--- src/rtl/iterative_mul_pool_pkg.sv ---
// Shared types and helpers for the iterative multiplier pool.
package iterative_mul_pool_pkg;

    typedef enum logic [1:0] {
        LANE_IDLE = 2'd0,
        LANE_BUSY = 2'd1,
        LANE_DONE = 2'd2
    } lane_state_e;

    // Modular age test: a is younger than b when (a-b) mod 2^sn lies in
    // [1, 2^(sn-1)-1]. Equal sequence numbers are never younger.
    function automatic logic younger(input logic [31:0] a, input logic [31:0] b, input int sn);
        logic [31:0] w_mask;
        logic [31:0] w_diff;
        logic [31:0] w_half;
        w_mask = (sn >= 32) ? 32'hFFFF_FFFF : ((32'd1 << sn) - 32'd1);
        w_diff = (a - b) & w_mask;
        w_half = 32'd1 << (sn - 1);
        return (w_diff != 32'd0) && (w_diff < w_half);
    endfunction

endpackage

--- src/rtl/iterative_mul_pool_lane.sv ---
// One iterative shift-add multiplier lane: FSM, cycle counter, datapath and
// the metadata of the op it carries.
module iterative_mul_lane
    import iterative_mul_pool_pkg::*;
#(
    parameter int P_NUM_CYCLES     = 16,
    parameter int P_SEQ_NUM_BITS   = 5,
    parameter int P_PHYS_ADDR_BITS = 6
) (
    input  logic                        clk,
    input  logic                        rst,
    input  logic                        i_issue,
    input  logic                        i_kill,
    input  logic                        i_retire,
    input  logic [31:0]                 i_pc,
    input  logic [31:0]                 i_op1,
    input  logic [31:0]                 i_op2,
    input  logic [P_SEQ_NUM_BITS-1:0]   i_seq,
    input  logic [4:0]                  i_waddr,
    input  logic [P_PHYS_ADDR_BITS-1:0] i_preg,
    output lane_state_e                 o_state,
    output logic [31:0]                 o_pc,
    output logic [P_SEQ_NUM_BITS-1:0]   o_seq,
    output logic [4:0]                  o_waddr,
    output logic [P_PHYS_ADDR_BITS-1:0] o_preg,
    output logic [31:0]                 o_result
);

    localparam int BITS = 32 / P_NUM_CYCLES;
    localparam int CW   = (P_NUM_CYCLES > 1) ? $clog2(P_NUM_CYCLES) : 1;

    lane_state_e                 r_state;
    logic [CW-1:0]               r_cnt;
    logic [31:0]                 r_mcand;
    logic [31:0]                 r_mplier;
    logic [31:0]                 r_acc;
    logic [31:0]                 r_pc;
    logic [P_SEQ_NUM_BITS-1:0]   r_seq;
    logic [4:0]                  r_waddr;
    logic [P_PHYS_ADDR_BITS-1:0] r_preg;
    logic [31:0]                 w_partial;

    // Partial product of this step's BITS multiplier digits, truncated to 32 bits.
    always_comb begin
        w_partial = '0;
        for (int j = 0; j < BITS; j++) begin
            if (r_mplier[j]) w_partial = w_partial + (r_mcand << j);
        end
    end

    // Lane FSM plus datapath; a squash hit overrides everything else.
    always_ff @(posedge clk or negedge rst) begin
        if (!rst) begin
            r_state  <= LANE_IDLE;
            r_cnt    <= '0;
            r_mcand  <= '0;
            r_mplier <= '0;
            r_acc    <= '0;
            r_pc     <= '0;
            r_seq    <= '0;
            r_waddr  <= '0;
            r_preg   <= '0;
        end else if (i_kill) begin
            r_state <= LANE_IDLE;
        end else begin
            case (r_state)
                LANE_IDLE: if (i_issue) begin
                    r_state  <= LANE_BUSY;
                    r_cnt    <= CW'(P_NUM_CYCLES - 1);
                    r_mcand  <= i_op1;
                    r_mplier <= i_op2;
                    r_acc    <= '0;
                    r_pc     <= i_pc;
                    r_seq    <= i_seq;
                    r_waddr  <= i_waddr;
                    r_preg   <= i_preg;
                end
                LANE_BUSY: begin
                    r_acc    <= r_acc + w_partial;
                    r_mcand  <= r_mcand << BITS;
                    r_mplier <= r_mplier >> BITS;
                    if (r_cnt == '0) r_state <= LANE_DONE;
                    else             r_cnt   <= r_cnt - 1'b1;
                end
                LANE_DONE: if (i_retire) r_state <= LANE_IDLE;
                default:   r_state <= LANE_IDLE;
            endcase
        end
    end

    assign o_state  = r_state;
    assign o_pc     = r_pc;
    assign o_seq    = r_seq;
    assign o_waddr  = r_waddr;
    assign o_preg   = r_preg;
    assign o_result = r_acc;

endmodule

--- src/rtl/iterative_mul_pool.sv ---
// Pool of iterative multiplier lanes behind one issue port and one writeback
// port: lowest-free dispatch, squash masking, round-robin writeback.
module iterative_mul_pool
    import iterative_mul_pool_pkg::*;
#(
    parameter int p_num_lanes      = 2,
    parameter int p_num_cycles     = 16,
    parameter int p_seq_num_bits   = 5,
    parameter int p_phys_addr_bits = 6
) (
    input  logic                        clk,
    input  logic                        rst,
    input  logic                        d_val,
    output logic                        d_rdy,
    input  logic [31:0]                 d_pc,
    input  logic [31:0]                 d_op1,
    input  logic [31:0]                 d_op2,
    input  logic [p_seq_num_bits-1:0]   d_seq_num,
    input  logic [4:0]                  d_waddr,
    input  logic [p_phys_addr_bits-1:0] d_preg,
    output logic                        w_val,
    input  logic                        w_rdy,
    output logic [31:0]                 w_pc,
    output logic [p_seq_num_bits-1:0]   w_seq_num,
    output logic [4:0]                  w_waddr,
    output logic [p_phys_addr_bits-1:0] w_preg,
    output logic [31:0]                 w_wdata,
    output logic                        w_wen,
    input  logic                        squash_val,
    input  logic [p_seq_num_bits-1:0]   squash_seq
);

    localparam int LW = (p_num_lanes > 1) ? $clog2(p_num_lanes) : 1;

    lane_state_e                 w_state    [p_num_lanes];
    logic [31:0]                 w_lane_pc  [p_num_lanes];
    logic [p_seq_num_bits-1:0]   w_lane_seq [p_num_lanes];
    logic [4:0]                  w_lane_wa  [p_num_lanes];
    logic [p_phys_addr_bits-1:0] w_lane_pr  [p_num_lanes];
    logic [31:0]                 w_lane_res [p_num_lanes];

    logic [p_num_lanes-1:0] w_kill;
    logic [p_num_lanes-1:0] w_done_ok;
    logic                   w_any_idle;
    logic [LW-1:0]          w_free_idx;
    logic                   w_gnt_val;
    logic [LW-1:0]          w_gnt_idx;
    logic                   w_issue_drop;
    logic                   w_fire;
    logic [LW-1:0]          r_rr;
    logic                   r_live;

    // d_rdy is held low during reset and for the edge that releases it.
    always_ff @(posedge clk or negedge rst) begin
        if (!rst) r_live <= 1'b0;
        else      r_live <= 1'b1;
    end

    // Squash hits and the arbitration mask that hides squashed lanes this cycle.
    always_comb begin
        w_kill    = '0;
        w_done_ok = '0;
        for (int i = 0; i < p_num_lanes; i++) begin
            w_kill[i]    = squash_val && (w_state[i] != LANE_IDLE) &&
                           younger(32'(w_lane_seq[i]), 32'(squash_seq), p_seq_num_bits);
            w_done_ok[i] = (w_state[i] == LANE_DONE) && !w_kill[i];
        end
    end

    // Lowest-index IDLE lane takes the next issue.
    always_comb begin
        w_any_idle = 1'b0;
        w_free_idx = '0;
        for (int i = p_num_lanes - 1; i >= 0; i--) begin
            if (w_state[i] == LANE_IDLE) begin
                w_any_idle = 1'b1;
                w_free_idx = LW'(i);
            end
        end
    end

    assign d_rdy        = r_live && w_any_idle;
    assign w_issue_drop = squash_val && younger(32'(d_seq_num), 32'(squash_seq), p_seq_num_bits);
    assign w_fire       = d_val && d_rdy && !w_issue_drop;

    // Round-robin pick: the first unmasked DONE lane at or after r_rr wins.
    always_comb begin
        w_gnt_val = 1'b0;
        w_gnt_idx = '0;
        for (int k = p_num_lanes - 1; k >= 0; k--) begin
            if (w_done_ok[(int'(r_rr) + k) % p_num_lanes]) begin
                w_gnt_val = 1'b1;
                w_gnt_idx = LW'((int'(r_rr) + k) % p_num_lanes);
            end
        end
    end

    // Pointer moves past the lane that just retired.
    always_ff @(posedge clk or negedge rst) begin
        if (!rst)                  r_rr <= '0;
        else if (w_gnt_val && w_rdy)
            r_rr <= (w_gnt_idx == LW'(p_num_lanes - 1)) ? '0 : w_gnt_idx + 1'b1;
    end

    assign w_val     = w_gnt_val;
    assign w_pc      = w_lane_pc[w_gnt_idx];
    assign w_seq_num = w_lane_seq[w_gnt_idx];
    assign w_waddr   = w_lane_wa[w_gnt_idx];
    assign w_preg    = w_lane_pr[w_gnt_idx];
    assign w_wdata   = w_lane_res[w_gnt_idx];
    assign w_wen     = (w_waddr != 5'd0);

    for (genvar g = 0; g < p_num_lanes; g++) begin : g_lane
        iterative_mul_lane #(
            .P_NUM_CYCLES    (p_num_cycles),
            .P_SEQ_NUM_BITS  (p_seq_num_bits),
            .P_PHYS_ADDR_BITS(p_phys_addr_bits)
        ) u_lane (
            .clk     (clk),
            .rst     (rst),
            .i_issue (w_fire && (w_free_idx == LW'(g))),
            .i_kill  (w_kill[g]),
            .i_retire(w_rdy && w_gnt_val && (w_gnt_idx == LW'(g))),
            .i_pc    (d_pc),
            .i_op1   (d_op1),
            .i_op2   (d_op2),
            .i_seq   (d_seq_num),
            .i_waddr (d_waddr),
            .i_preg  (d_preg),
            .o_state (w_state[g]),
            .o_pc    (w_lane_pc[g]),
            .o_seq   (w_lane_seq[g]),
            .o_waddr (w_lane_wa[g]),
            .o_preg  (w_lane_pr[g]),
            .o_result(w_lane_res[g])
        );
    end

endmodule
--- config.mk ---
export PLATFORM = asap7
export DESIGN_NAME = iterative_mul_pool
export DESIGN_NICKNAME = d
export VERILOG_FILES = /design/src/rtl/iterative_mul_pool_pkg.sv /design/src/rtl/iterative_mul_pool_lane.sv /design/src/rtl/iterative_mul_pool.sv
export SDC_FILE = /design/constraint.sdc
export NUM_CORES = 1
export LEC_CHECK = 0
export BUFFER_PORTS_ARGS = -buffer_cell BUFx2_ASAP7_75t_R
export CAP_MARGIN = 20
export CORE_AREA = 2.5 2.5 34.9 35.1
export CORNER = BC
export CTS_CLUSTER_DIAMETER = 15
export DETAILED_ROUTE_END_ITERATION = 10
export DIE_AREA = 0 0 37.4 37.6
export PLACE_DENSITY_LB_ADDON = 0.08
export SYNTH_ARGS = -nofsm -noshare
export SYNTH_HDL_FRONTEND = slang
export SYNTH_SLANG_ARGS = --single-unit
--- constraint.sdc ---
# times in ps, capacitances in fF
create_clock -name clk -period 940 [get_ports clk]
set_input_delay 0 -clock clk [delete_from_list [all_inputs] [get_ports clk]]
set_output_delay 0 -clock clk [all_outputs]
set_load 2 [all_outputs]
==> results of run 1 <==
-- per-stage QoR --
step / power [mW] / hold slack, ps / cell area [um2] / worst slack [ps] / util
final: 4.64 / -1.59 / 504 / 283 / 0.481
after global routing: 4.80 / 0.685 / 504 / 276 / 0.481
after CTS: 4.62 / -22.2 / 503 / 364 / 0.480
after detailed placement: 3.94 / 4.71 / 435 / 366 / 0.416
after global placement: 3.92 / 4.84 / 435 / 373 / 0.415
after floorplan: 3.53 / -16.9 / 429 / 392 / -
-- final cells by class --
class,instances,area share
timing repair buffer,1022,0.150
tap,301,0.0174
clock buffer,28,0.0158
inverter,213,0.0185
multi-input combinational,2455,0.539
clock inverter,12,0.00567
tie,303,0.0263
sequential,302,0.227
-- cell usage in the layout, fill, tap and decap left out, types with 63 or more instances in the layout --
cell / count
BUFx2_ASAP7_75t_R: 993
AO21x1_ASAP7_75t_R: 328
TIEHIx1_ASAP7_75t_R: 303
DFFASRHQNx1_ASAP7_75t_R: 302
NOR2x1_ASAP7_75t_R: 279
INVx1_ASAP7_75t_R: 212
AND2x2_ASAP7_75t_R: 193
AND3x1_ASAP7_75t_R: 144
AOI21x1_ASAP7_75t_R: 118
OR2x2_ASAP7_75t_R: 116
XNOR2x2_ASAP7_75t_R: 115
NAND2x1_ASAP7_75t_R: 106
OA21x2_ASAP7_75t_R: 105
AO32x1_ASAP7_75t_R: 95
OR3x1_ASAP7_75t_R: 88
AO221x1_ASAP7_75t_R: 77
OAI21x1_ASAP7_75t_R: 74
OA22x2_ASAP7_75t_R: 64
AND4x1_ASAP7_75t_R: 63
-- cell usage after synthesis, types with 15 or more instances --
library cell	number	area share
AO21x1_ASAP7_75t_R	328	0.069
DFFASRHQNx1_ASAP7_75t_R	302	0.28
NOR2x1_ASAP7_75t_R	280	0.059
BUFx2_ASAP7_75t_R	230	0.040
INVx1_ASAP7_75t_R	213	0.022
AND2x2_ASAP7_75t_R	194	0.041
AND3x1_ASAP7_75t_R	146	0.031
AOI21x1_ASAP7_75t_R	118	0.033
OR2x2_ASAP7_75t_R	116	0.024
XNOR2x2_ASAP7_75t_R	115	0.044
NAND2x1_ASAP7_75t_R	108	0.023
OA21x2_ASAP7_75t_R	105	0.026
AO32x1_ASAP7_75t_R	95	0.027
OR3x1_ASAP7_75t_R	88	0.019
AO221x1_ASAP7_75t_R	77	0.027
OAI21x1_ASAP7_75t_R	74	0.021
OA22x2_ASAP7_75t_R	64	0.022
AND4x1_ASAP7_75t_R	63	0.015
MAJx2_ASAP7_75t_R	59	0.019
AO22x1_ASAP7_75t_R	57	0.018
OA211x2_ASAP7_75t_R	57	0.016
OR4x1_ASAP7_75t_R	48	0.012
OAI22x1_ASAP7_75t_R	38	0.013
XOR2x2_ASAP7_75t_R	28	0.011
AOI211x1_ASAP7_75t_R	24	0.010
OA31x2_ASAP7_75t_R	23	0.012
AO211x2_ASAP7_75t_R	22	0.012
BUFx3_ASAP7_75t_R	22	0.0046
NOR3x1_ASAP7_75t_R	22	0.0085
OR5x1_ASAP7_75t_R	22	0.0062
NAND3x1_ASAP7_75t_R	15	0.0058
-- worst max-delay path by stage --
stage / start / endpoint
finish: g_lane[0].u_lane.r_mplier[0] / g_lane[0].u_lane.o_result[30]
global route: g_lane[0].u_lane.r_mplier[0] / g_lane[0].u_lane.o_result[30]
CTS: g_lane[0].u_lane.r_mplier[0] / g_lane[0].u_lane.o_result[30]
detailed placement: g_lane[0].u_lane.r_mplier[0] / g_lane[0].u_lane.o_result[30]
global placement: g_lane[0].u_lane.r_mplier[0] / g_lane[0].u_lane.o_result[30]
floorplan: g_lane[1].u_lane.r_mplier[1] / g_lane[1].u_lane.o_result[28]
-- cell families after synthesis --
kind of cell | after synthesis
adder cells (fa/ha/maj) | 65
other | 1
buffers and inverters | 477
flip-flops | 302
XOR/XNOR | 149
AO/OA/AOI/OAI | 1120
AND/OR/NAND/NOR | 1121
-- power breakdown --
part / leakage, nW / total [mW] / switching, mW / internal (mW)
Sequential: 34.0 / 1.14 / 0.375 / 0.769
Clock: 9.54 / 0.484 / 0.227 / 0.256
Combinational: 242 / 3.02 / 1.53 / 1.49
-- registers in the layout (all words and copies together), names as in the netlist --
register	flops
g_lane.u_lane.o_preg	12
g_lane.u_lane.o_state	4
r_live	1
r_rr	1
g_lane.u_lane.o_pc	64
g_lane.u_lane.r_cnt	8
g_lane.u_lane.r_mplier	64
g_lane.u_lane.o_seq	10
g_lane.u_lane.o_result	64
g_lane.u_lane.r_mcand	64
g_lane.u_lane.o_waddr	10
-- critical path: stages (launching register included) --
cell	delay [ps]
DFFASRHQNx1_ASAP7_75t_R	42
BUFx6f_ASAP7_75t_R	29
INVx1_ASAP7_75t_R	135
AOI221x1_ASAP7_75t_R	65
AOI211x1_ASAP7_75t_R	54
OR5x1_ASAP7_75t_R	29
AND5x1_ASAP7_75t_R	35
AO21x1_ASAP7_75t_R	29
OA31x2_ASAP7_75t_R	29
OAI21x1_ASAP7_75t_R	7
AO21x1_ASAP7_75t_R	23
AO21x1_ASAP7_75t_R	23
AOI21x1_ASAP7_75t_R	18
OA211x2_ASAP7_75t_R	25
AO211x2_ASAP7_75t_R	16
-- layer usage --
layer,global-route usage,part of all wire,vias up
M7,0,0,-
M6,0,0,0
M5,0.0185,0.026,0
M4,0.0319,0.11,221
M3,0.227,0.50,2492
M2,0.245,0.37,21300
M1,-,-,13500
==> summary.txt, run 1 <==
Final layout
  – Nets: 4447
  – Diode count: 0
  – Final Non-Filler Cells: between 4000 and 5000
  – Layout fillers: ~5500
  – Area used by multi-input combinational logic: 272 um2
  – Proportion of layout cells with a drive suffix above 1: 0.434
  – Sequential standard cell area: 114 um2
  – Area added between synthesis and finish: 21.3%

Critical path
  – CP max FO: between 100 and 150
  – Worst reg2reg path startpoint: g_lane[0].u_lane.r_mplier[0]
  – CP startpoint kind: flop
  – Required time worst endpoint: 997 ps
  – Data arrival time of the critical path: 714 ps
  – Category of the worst setup path capture point: flop
  – Reg2Reg Capture Point: g_lane[0].u_lane.o_result[30]
  – Category of the critical setup timing path: flop to flop
  – FF-to-FF setup slack: 283 ps
  – Cell count of the worst reg-to-reg path: 14

Routing
  – Routed length on M4: between 1 and 1.5 mm
  – Via total after detailed routing: 37600
  – First DRT Iteration DRCs: between 1000 and 1500
  – Average wire per standard cell: 2.86 um
  – Number of DRC violations after detailed routing: 0
  – Detailed-routed wire length on M3: 6.57 mm
  – Wire length on M2: slightly below 5 mm
  – Routed via count divided by cell count: 8.11
  – Total iterations of the first detailed-routing run: 6
  – Remaining antenna violation count after routing: 0
  – Total Routed Length: 13.3 mm

STA
  – Worst-case headroom to the max-slew limit: 0.0716
  – Final Max Slew Viols: 0
  – Final hold slack: -1.59 ps
  – Total negative slack: 0 ps
  – Pin slew with the least headroom to its limit: 297 ps
  – Fin crit share: 0.699
  – Minimum clock period: 657 ps
  – Maximum clock skew at final layout: 8.71 ps
  – Final Hold Viols: 1
  – Max Fclk: 1520 MHz
  – Finish-stage setup viols: 0
  – Setup repair after global routing missed its margin: false

Place
  – Half-perimeter wire length of the detailed placement result: 9.22 mm
  – RD Place Congestion: 0.594
  – Placed Instances: roughly 3800
  – Buffers added on ports: 204

Clock network
  – Clock insertion delay at the later pin of the skew report: 75 ps
  – CTS buffer count: 22
  – Clock input transition at the sequential cells of the worst setup and hold paths: 14 ps
  – Number of H-tree levels: 1
  – Clock Sinks: around 300
  – Root Buffer Master: BUFx8_ASAP7_75t_R
  – Quantity of hold-fixing buffers added after cts: 771
  – Maximum count of clock buffers along a single path: 3
  – Quantity of gates resized following cts: 0
  – Clock tree from TritonCTS: done
  – Post CTS Setup Buffer Count: 0

Floorplan
  – Total number of placement rows: 120
  – X dimension of the die: 37.4 um
  – Die area: about 1400 um2
  – Initial cell density of the core: 0.397
  – Placeable core area: 1050 um2
  – Io pins: 205
  – Die height: 37.6 um

Global routing
  – Wire length of the first global-routing pass: ~19 mm
  – Largest net degree at the start of global routing: roughly 120
  – Global route total overflow: 0
  – Number of global-route vias before repair: between 30000 and 40000
  – Gr usage total: 0.108

Yosys
  – Flip-flop and latch count after synthesis: 302
  – Number of library cell types mapped by synthesis: 52
  – Adder-cell area share of the yosys netlist: 0.0216
  – Post-synthesis instance area: 416 um2
  – Compound-Gate Fraction of Synth Area: 0.324
  – Fraction of the mapped netlist area in simple logic gates: 0.250
  – Xor/xnor share of the synthesized area: 0.0577
  – Yosys warning count: 1
  – Share of synthesized flip-flops with an asynchronous set or reset: 1.00
  – Main combinational cell family by area after synthesis: compound AO/OA/AOI/OAI gates
  – Per-instance average area after synthesis: 0.129 um2
  – Sequential area share after synthesis: 0.275
  – Most instantiated flip-flop cell in the synthesis netlist: DFFASRHQNx1_ASAP7_75t_R
  – Number of cells produced by synthesis: 3235

Run
  – Max-cap viol count: 0

Hold path
  – Classification of the worst-slack hold path: input port to asynchronous set/reset pin

Power and ir drop
  – Areal power density over the cells: 9210 nW/um2
  – Worst vdd ir: roughly 2900 uV
  – Leak Pwr: 285 nW

Run status
  – Outcome: finished, violations left
  – Violated checks: negative hold slack
No activity file was read; power rests on OpenSTA's default activity.
==> run 2: changes to the inputs <==
Settings changed: ABC_AREA set to 1, CORE_AREA 2.5 2.5 34.9 35.1 to 2.5 2.5 33.9 34.1, DIE_AREA 0 0 37.4 37.6 to 0 0 36.4 36.6.
Clock period 940 ps to 590 ps, I/O delays scaled along.
==> summary.txt, run 2 <==
Critical path
  – Crit-path cells: AND2x2 -> INVx1 -> AOI21x1 -> OA211x2 -> AND2x2 -> NOR2x2 -> INVx1 -> AND3x1 -> AO21x1
  – Required time worst endpoint: 653 ps (-344 ps)
  – Family of cells with the greatest summed delay on the critical path: simple AND/OR/NAND/NOR gates
  – CP startpoint kind: flop
  – CP max FO: 57 (-50%)
  – Sum of buffers and inverters on the critical path: 2 (unchanged)
  – Data arrival time of the critical path: 558 ps (-156 ps)
  – Longest individual stage delay on the worst path: 109 ps (-26 ps)
  – Category of the worst setup path capture point: flop
  – Category of the critical setup timing path: flop to flop
  – FF-to-FF setup slack: 96 ps (-188 ps)
  – Critical Path Slowest Stage Cell: INVx1_ASAP7_75t_R

Final layout
  – Final Non-Filler Cells: 4737 (+2.2%)
  – Area added between synthesis and finish: 23.6%
  – Post-Route Utilization: 0.494 (+0.0126)
  – Most frequent cells in the layout: BUFx2_ASAP7_75t_R (948), INVx1_ASAP7_75t_R (513), NOR2x1_ASAP7_75t_R (405)
  – Area used by multi-input combinational logic: 243 um2 (-11%)
  – Layout fillers: 5672 (+3.9%)
  – Most common library cell in the layout ignoring fill and taps: BUFx2_ASAP7_75t_R
  – Post-route cell area: 484 um2 (-3.9%)
  – Nets: 4560 (+2.5%)
  – Diode count: 0 (unchanged)
  – Proportion of layout cells with a drive suffix above 1: 0.336 (-0.0979)
  – Sequential standard cell area: 114 um2 (unchanged)

Power and ir drop
  – Worst vdd ir: 5490 uV (+91%)
  – Leak Pwr: 264 nW (-7.4%)
  – Areal power density over the cells: 13700 nW/um2 (+49%)
  – Total power: 6.65 mW (+43%)

Clock network
  – Clock tree from TritonCTS: done
  – Clock insertion delay at the later pin of the skew report: 77 ps (+3 ps)
  – Clock Sinks: 302 (unchanged)
  – Maximum count of clock buffers along a single path: 3 (unchanged)
  – Number of H-tree levels: 1 (unchanged)
  – Post CTS Setup Buffer Count: 0 (unchanged)
  – Clock input transition at the sequential cells of the worst setup and hold paths: 15 ps (about the same)
  – CTS buffer count: 20 (-9.1%)
  – Root Buffer Master: BUFx8_ASAP7_75t_R

Routing
  – Via total after detailed routing: 32900 (-12%)
  – First DRT Iteration DRCs: 700 (-30%)
  – Routed via count divided by cell count: 6.94 (-14%)
  – Number of DRC violations after detailed routing: 0 (unchanged)
  – Total iterations of the first detailed-routing run: 5 (-1)
  – Total Routed Length: 11.1 mm (-16%)
  – Remaining antenna violation count after routing: 0 (unchanged)
  – Average wire per standard cell: 2.35 um (-18%)

Place
  – Buffers added on ports: 204 (unchanged)
  – Cell Area, Placed: 421 um2 (-3.4%)
  – RD Place Congestion: 0.587 (-1.1%)
  – Pre-CTS worst setup slack: 80.5 ps (-285 ps)
  – Placed Instances: 3956 (+4.0%)
  – Half-perimeter wire length of the detailed placement result: 8.02 mm (-13%)

STA
  – Least setup slack across all paths after layout: 95.6 ps (-188 ps)
  – Worst-case headroom to the max-slew limit: 0.122 (+0.0509)
  – Final Max Slew Viols: 0 (unchanged)
  – Max Fclk: 2020 MHz (+33%)
  – Pin slew with the least headroom to its limit: 281 ps (-16.3 ps)
  – Final hold slack: 4.21 ps (+5.80 ps)
  – Maximum clock skew at final layout: 11.7 ps (+2.95 ps)
  – Total negative slack: 0 ps (unchanged)
  – Setup repair after global routing missed its margin: false
  – Finish-stage setup viols: 0 (unchanged)
  – Fin crit share: 0.838 (+0.139)
  – Final Hold Viols: 0 (-1)
  – Minimum clock period: 494 ps (-162 ps)

Floorplan
  – Initial cell density of the core: 0.399 (+0.00267)
  – Placeable core area: 981 um2 (-6.4%)
  – Io pins: 205 (unchanged)
  – Die height: 36.6 um (-2.7%)
  – Total number of placement rows: 116 (-3.3%)
  – X dimension of the die: 36.4 um (-2.7%)
  – Die area: 1330 um2 (-5.3%)

Yosys
  – Sequential area share after synthesis: 0.292 (+0.0169)
  – Most instantiated flip-flop cell in the synthesis netlist: DFFASRHQNx1_ASAP7_75t_R
  – Number of library cell types mapped by synthesis: 41 (-21%)
  – Largest area contributor in the synthesized netlist: DFFASRHQNx1_ASAP7_75t_R
  – Biggest area contributors in the synthesized netlist: DFFASRHQNx1_ASAP7_75t_R (29%), NOR2x1_ASAP7_75t_R (9.1%), OAI21x1_ASAP7_75t_R (8.5%), AO21x1_ASAP7_75t_R (7.4%), NAND2x1_ASAP7_75t_R (6.5%)
  – Flip-flop and latch count after synthesis: 302 (unchanged)
  – Compound-Gate Fraction of Synth Area: 0.293 (-0.0305)
  – Number of cells produced by synthesis: 3265 (+0.93%)
  – Fraction of the mapped netlist area in simple logic gates: 0.265 (+0.0148)
  – Synth top cells by count: INVx1_ASAP7_75t_R (513), NOR2x1_ASAP7_75t_R (408), AO21x1_ASAP7_75t_R (333), DFFASRHQNx1_ASAP7_75t_R (302), NAND2x1_ASAP7_75t_R (292)
  – Share of synthesized flip-flops with an asynchronous set or reset: 1.00 (unchanged)
  – Main combinational cell family by area after synthesis: compound AO/OA/AOI/OAI gates
  – Post-synthesis instance area: 392 um2 (-5.8%)
  – Area fraction of the dominant cell type after synthesis: 0.292 (+0.0169)
  – Yosys warning count: 1 (unchanged)
  – Adder-cell area share of the yosys netlist: 0.00480 (-0.0168)
  – Xor/xnor share of the synthesized area: 0.0574 (-0.000264)
  – Most numerous cell in the Yosys netlist: INVx1_ASAP7_75t_R
  – Per-instance average area after synthesis: 0.120 um2 (-6.6%)

Run status
  – Outcome: finished clean

Global routing
  – Global route total overflow: 0 (unchanged)
  – Gr usage total: 0.0981 (-0.00985)
  – Largest net degree at the start of global routing: 107 (-7.8%)
  – Number of global-route vias before repair: 30300 (-9.9%)
  – Wire length of the first global-routing pass: 16.9 mm (-14%)

Hold path
  – Classification of the worst-slack hold path: input port to flop

Run
  – Max-cap viol count: 0 (unchanged)
## run 2: cell types whose count changed after synthesis, moves of 97 or more
cell | previous run | this run
NOR2x1_ASAP7_75t_R | 280 | 408
XOR2x2_ASAP7_75t_R | 28 | 132
BUFx2_ASAP7_75t_R | 230 | 117
OAI21x1_ASAP7_75t_R | 74 | 285
NAND2x1_ASAP7_75t_R | 108 | 292
INVx1_ASAP7_75t_R | 213 | 513
XNOR2x2_ASAP7_75t_R | 115 | 5
OR2x2_ASAP7_75t_R | 116 | 19
## run 2: what timing repair did
| item | 4_1_cts | 5_1_grt |
|---|---|---|
| hold buffers | 745 | 0 |
| endpoints found under the hold margin | 336 | 0 |
| setup endpoints to repair | 0 | 0 |
## run 2: path summary, 6_finish.rpt
| path | start | end | cells past startpoint |
|---|---|---|---|
| worst min-delay path | d_val | g_lane[0].u_lane.r_mcand[0] | 3 |
| worst min register to register | g_lane[1].u_lane.r_mplier[9] | g_lane[1].u_lane.r_mplier[7] | 2 |
| worst max register to register | g_lane[1].u_lane.o_state[0] | g_lane[0].u_lane.o_result[15] | 9 |
| max in group asynchronous | rst | g_lane[1].u_lane.o_result[8] | 8 |
| min in group asynchronous | rst | g_lane[0].u_lane.r_mcand[29] | 8 |
| worst max-delay path | g_lane[1].u_lane.o_state[0] | g_lane[0].u_lane.o_result[15] | 9 |
## run 2: layer usage
layer / wire [um] / vias up / GRT usage
M1: - / 12700 / -
M2: 4390 / 18700 / 0.228
M3: 5640 / 1399 / 0.210
M4: 860 / 156 / 0.0218
M5: 242 / 0 / 0.0134
M6: 0 / 0 / 0
M7: 0 / - / 0
## run 2: cell type report
class,instances,area share
Multi-Input combinational cell,2298,0.502
Inverter,531,0.0486
Clock buffer,26,0.0145
Timing Repair Buffer,976,0.149
Sequential cell,302,0.236
Tap cell,291,0.0175
Tie cell,303,0.0274
Clock inverter,10,0.00482
## run 2: logic make-up (layout without fill, tap and decap cells)
kind of cell / after synthesis / count (layout)
and+or+nand+nor: 1092 / 1092
other: 1 / 303
DFF: 302 / 302
adders and majority gates: 11 / 11
buffers and inverters: 664 / 1543
AOI/OAI and AO/OA: 1055 / 1055
xor gates and xnor gates: 140 / 140
## run 2: tightest hold or removal path, delay by kind of cell
| family | cells | cell delay (ps) |
|---|---|---|
| AOI/OAI and AO/OA | 2 | 77 |
| buffers and inverters | 1 | 11 |
## run 2: where the power goes
group	internal [mW]	switching [mW]	total, mW
combinational	1.88	2.57	4.45
sequential	1.21	0.303	1.52
clock	0.355	0.333	0.688
total	3.45	3.21	6.65
==> run 3: changes to the inputs <==
Clock period 590 ps to 500 ps, I/O delays scaled along.
==> summary.txt, run 3 (synthesized netlist as in run 2, its figures left out) <==
Final layout
  – Layout fillers: 5601 (-1.3%)
  – Most common library cell in the layout ignoring fill and taps: BUFx2_ASAP7_75t_R
  – Area added between synthesis and finish: 24.8%
  – Diode count: 0 (unchanged)
  – Most frequent cells in the layout: BUFx2_ASAP7_75t_R (983), INVx1_ASAP7_75t_R (513), NOR2x1_ASAP7_75t_R (405)
  – Nets: 4598 (+0.83%)
  – Proportion of layout cells with a drive suffix above 1: 0.342 (+0.00592)

Global routing
  – GR M2 Demand/Resource: 0.227 (-0.000881)
  – Global routing usage on M3: 0.214 (+0.00355)
  – Global route total overflow: 0 (unchanged)
  – Number of global-route vias before repair: 30400 (+0.54%)
  – Wire length of the first global-routing pass: 17.0 mm (+0.63%)
  – Most used routing layer in global routing: M2
  – M4 track utilization from global routing: 0.0221 (+0.000374)
  – Largest net degree at the start of global routing: 120 (+12%)
  – Gr usage total: 0.0988 (+0.000672)

Hold path
  – Hold Crit Start: d_preg[1]
  – Classification of the worst-slack hold path: input port to flop

Clock network
  – Clock input transition at the sequential cells of the worst setup and hold paths: 24 ps (+9 ps)
  – Maximum count of clock buffers along a single path: 3 (unchanged)
  – Number of H-tree levels: 1 (unchanged)
  – Clock insertion delay at the later pin of the skew report: 81 ps (+4 ps)
  – Root Buffer Master: BUFx8_ASAP7_75t_R
  – Clock tree from TritonCTS: done
  – CTS buffer count: 22 (+10%)
  – Clock Sinks: 302 (unchanged)
  – Post CTS Setup Buffer Count: 0 (unchanged)

Critical path
  – Dominant cell type by count on the critical path: AO21x1_ASAP7_75t_R
  – Required time worst endpoint: 500 ps (-153 ps)
  – Category of the worst setup path capture point: primary output
  – Critical Path Start: g_lane[1].u_lane.o_seq[1]
  – Critical Path Slowest Stage Cell: AO21x2_ASAP7_75t_R
  – Category of the critical setup timing path: flop to primary output
  – Worst reg2reg path startpoint: g_lane[1].u_lane.r_mplier[0]
  – Longest individual stage delay on the worst path: 73 ps (-36 ps)
  – CP max FO: 43 (-25%)
  – CP startpoint kind: flop
  – Crit-path cells: NAND2x1 -> AND3x1 -> AOI21x1 -> MAJx2 -> AO21x1 -> AO21x1 -> BUFx2 -> AND3x1 -> INVx1 -> AO21x2 -> BUFx6f -> NOR2x1 -> AO21x1 -> BUFx2
  – Data arrival time of the critical path: 465 ps (-93 ps)

STA
  – Final Hold Viols: 0 (unchanged)
  – Fin crit share: 0.931
  – Pin slew with the least headroom to its limit: 257 ps (-23.5 ps)
  – Finish-stage setup viols: 0 (unchanged)
  – Final Max Slew Viols: 0 (unchanged)
  – Setup repair after global routing missed its margin: false
  – Minimum clock period: 465 ps
  – Least setup slack across all paths after layout: 34.7 ps (-60.9 ps)
  – Total negative slack: 0 ps (unchanged)
  – Maximum clock skew at final layout: 15.2 ps (+3.56 ps)
  – Max Fclk: 2150 MHz
  – Worst-case headroom to the max-slew limit: 0.196 (+0.0734)

Routing
  – Average wire per standard cell: 2.35 um (about the same)
  – Total Routed Length: 11.2 mm (+0.82%)
  – Total iterations of the first detailed-routing run: 5 (unchanged)
  – Routed via count divided by cell count: 6.91 (-0.46%)
  – Remaining antenna violation count after routing: 0 (unchanged)
  – Via total after detailed routing: 33000 (+0.38%)
  – Number of DRC violations after detailed routing: 0 (unchanged)
  – First DRT Iteration DRCs: 614 (-12%)

Floorplan
  – Placeable core area: 981 um2 (unchanged)
  – Total number of placement rows: 116 (unchanged)
  – Initial cell density of the core: 0.399 (unchanged)
  – Io pins: 205 (unchanged)
  – X dimension of the die: 36.4 um (unchanged)
  – Die height: 36.6 um (unchanged)
  – Die area: 1330 um2 (unchanged)

Run status
  – Outcome: finished clean

Run
  – Max-cap viol count: 0 (unchanged)

Power and ir drop
  – Areal power density over the cells: 16300 nW/um2 (+19%)
  – Worst vdd ir: 5570 uV (+1.5%)
  – Leak Pwr: 267 nW (+1.1%)

Place
  – RD Place Congestion: 0.577 (-1.7%)
  – Pre-CTS worst setup slack: 60.3 ps (-20.3 ps)
  – Half-perimeter wire length of the detailed placement result: 8.10 mm (+1.0%)
  – Buffers added on ports: 204 (unchanged)
[run 3: cell count changes in the layout (fill, tap and decap cells not counted), sizes merged]
cell / previous run / this run
BUF: 1002 / 1039
CKINVDC: 5 / 9
INV: 536 / 535
[run 3: power breakdown]
| part | leakage, nW | switching (mW) | internal [mW] |
|---|---|---|---|
| sequential | 33.7 | 0.345 | 1.43 |
| clock | 9.06 | 0.425 | 0.457 |
| combinational | 224 | 3.06 | 2.25 |
| total | 267 | 3.83 | 4.13 |
[run 3: final cells by class]
| cell class | count | area [um2] | area share |
|---|---|---|---|
| Inverter | 531 | 23.5 | 0.0481 |
| Multi-Input combinational cell | 2298 | 243 | 0.497 |
| Tap cell | 291 | 8.49 | 0.0174 |
| Tie cell | 303 | 13.3 | 0.0271 |
| Clock buffer | 27 | 7.51 | 0.0154 |
| Timing Repair Buffer | 1012 | 74.9 | 0.153 |
| Clock inverter | 13 | 3.54 | 0.00725 |
| Sequential cell | 302 | 114 | 0.234 |
[run 3: stage by stage]
step | hold slack [ps] | utilization | std cells | power, mW | area, um2
after floorplan | -16.9 | - | 3567 | 6.00 | 405
after global placement | 8.20 | 0.429 | 3958 | 6.68 | 421
after detailed placement | 5.28 | 0.429 | 3958 | 6.67 | 421
after CTS | 0.0431 | 0.498 | 4777 | 7.98 | 489
after global routing | 0.737 | 0.498 | 4777 | 8.28 | 489
final | 2.52 | 0.498 | 4777 | 7.97 | 489
[run 3: final timing paths]
| kind | depth (start not counted) | slack [ps] | endpoint |
|---|---|---|---|
| min in group asynchronous | 5 | 4 | g_lane[1].u_lane.r_mcand[25] |
| min | 8 | 3 | g_lane[1].u_lane.o_preg[1] |
| max reg2reg | 22 | 41 | g_lane[1].u_lane.o_result[29] |
| max in group asynchronous | 6 | 370 | g_lane[0].u_lane.o_pc[2] |
| max | 14 | 35 | w_pc[1] |
| min reg2reg | 1 | 43 | g_lane[1].u_lane.o_result[1] |
[run 3: layer usage]
| layer | share of wire | wire length [um] |
|---|---|---|
| M3 | 0.51 | 5740 |
| M4 | 0.079 | 882 |
| M7 | 0 | 0 |
| M2 | 0.39 | 4370 |
| M5 | 0.022 | 242 |
| M6 | 0 | 0 |
[run 3: worst max-delay path: cells and delay by family (launching register included)]
kind / cells / cell delay [ps]
buf+inv: 4 / 82
flops: 1 / 50
simple gates: 4 / 66
fa+ha+maj: 1 / 20
compound gates: 5 / 132
[run 3: timing repair]
item                      4_1_cts  5_1_grt
hold endpoints to repair      383        0
gates resized for setup         0        0
hold buffers                  779        0
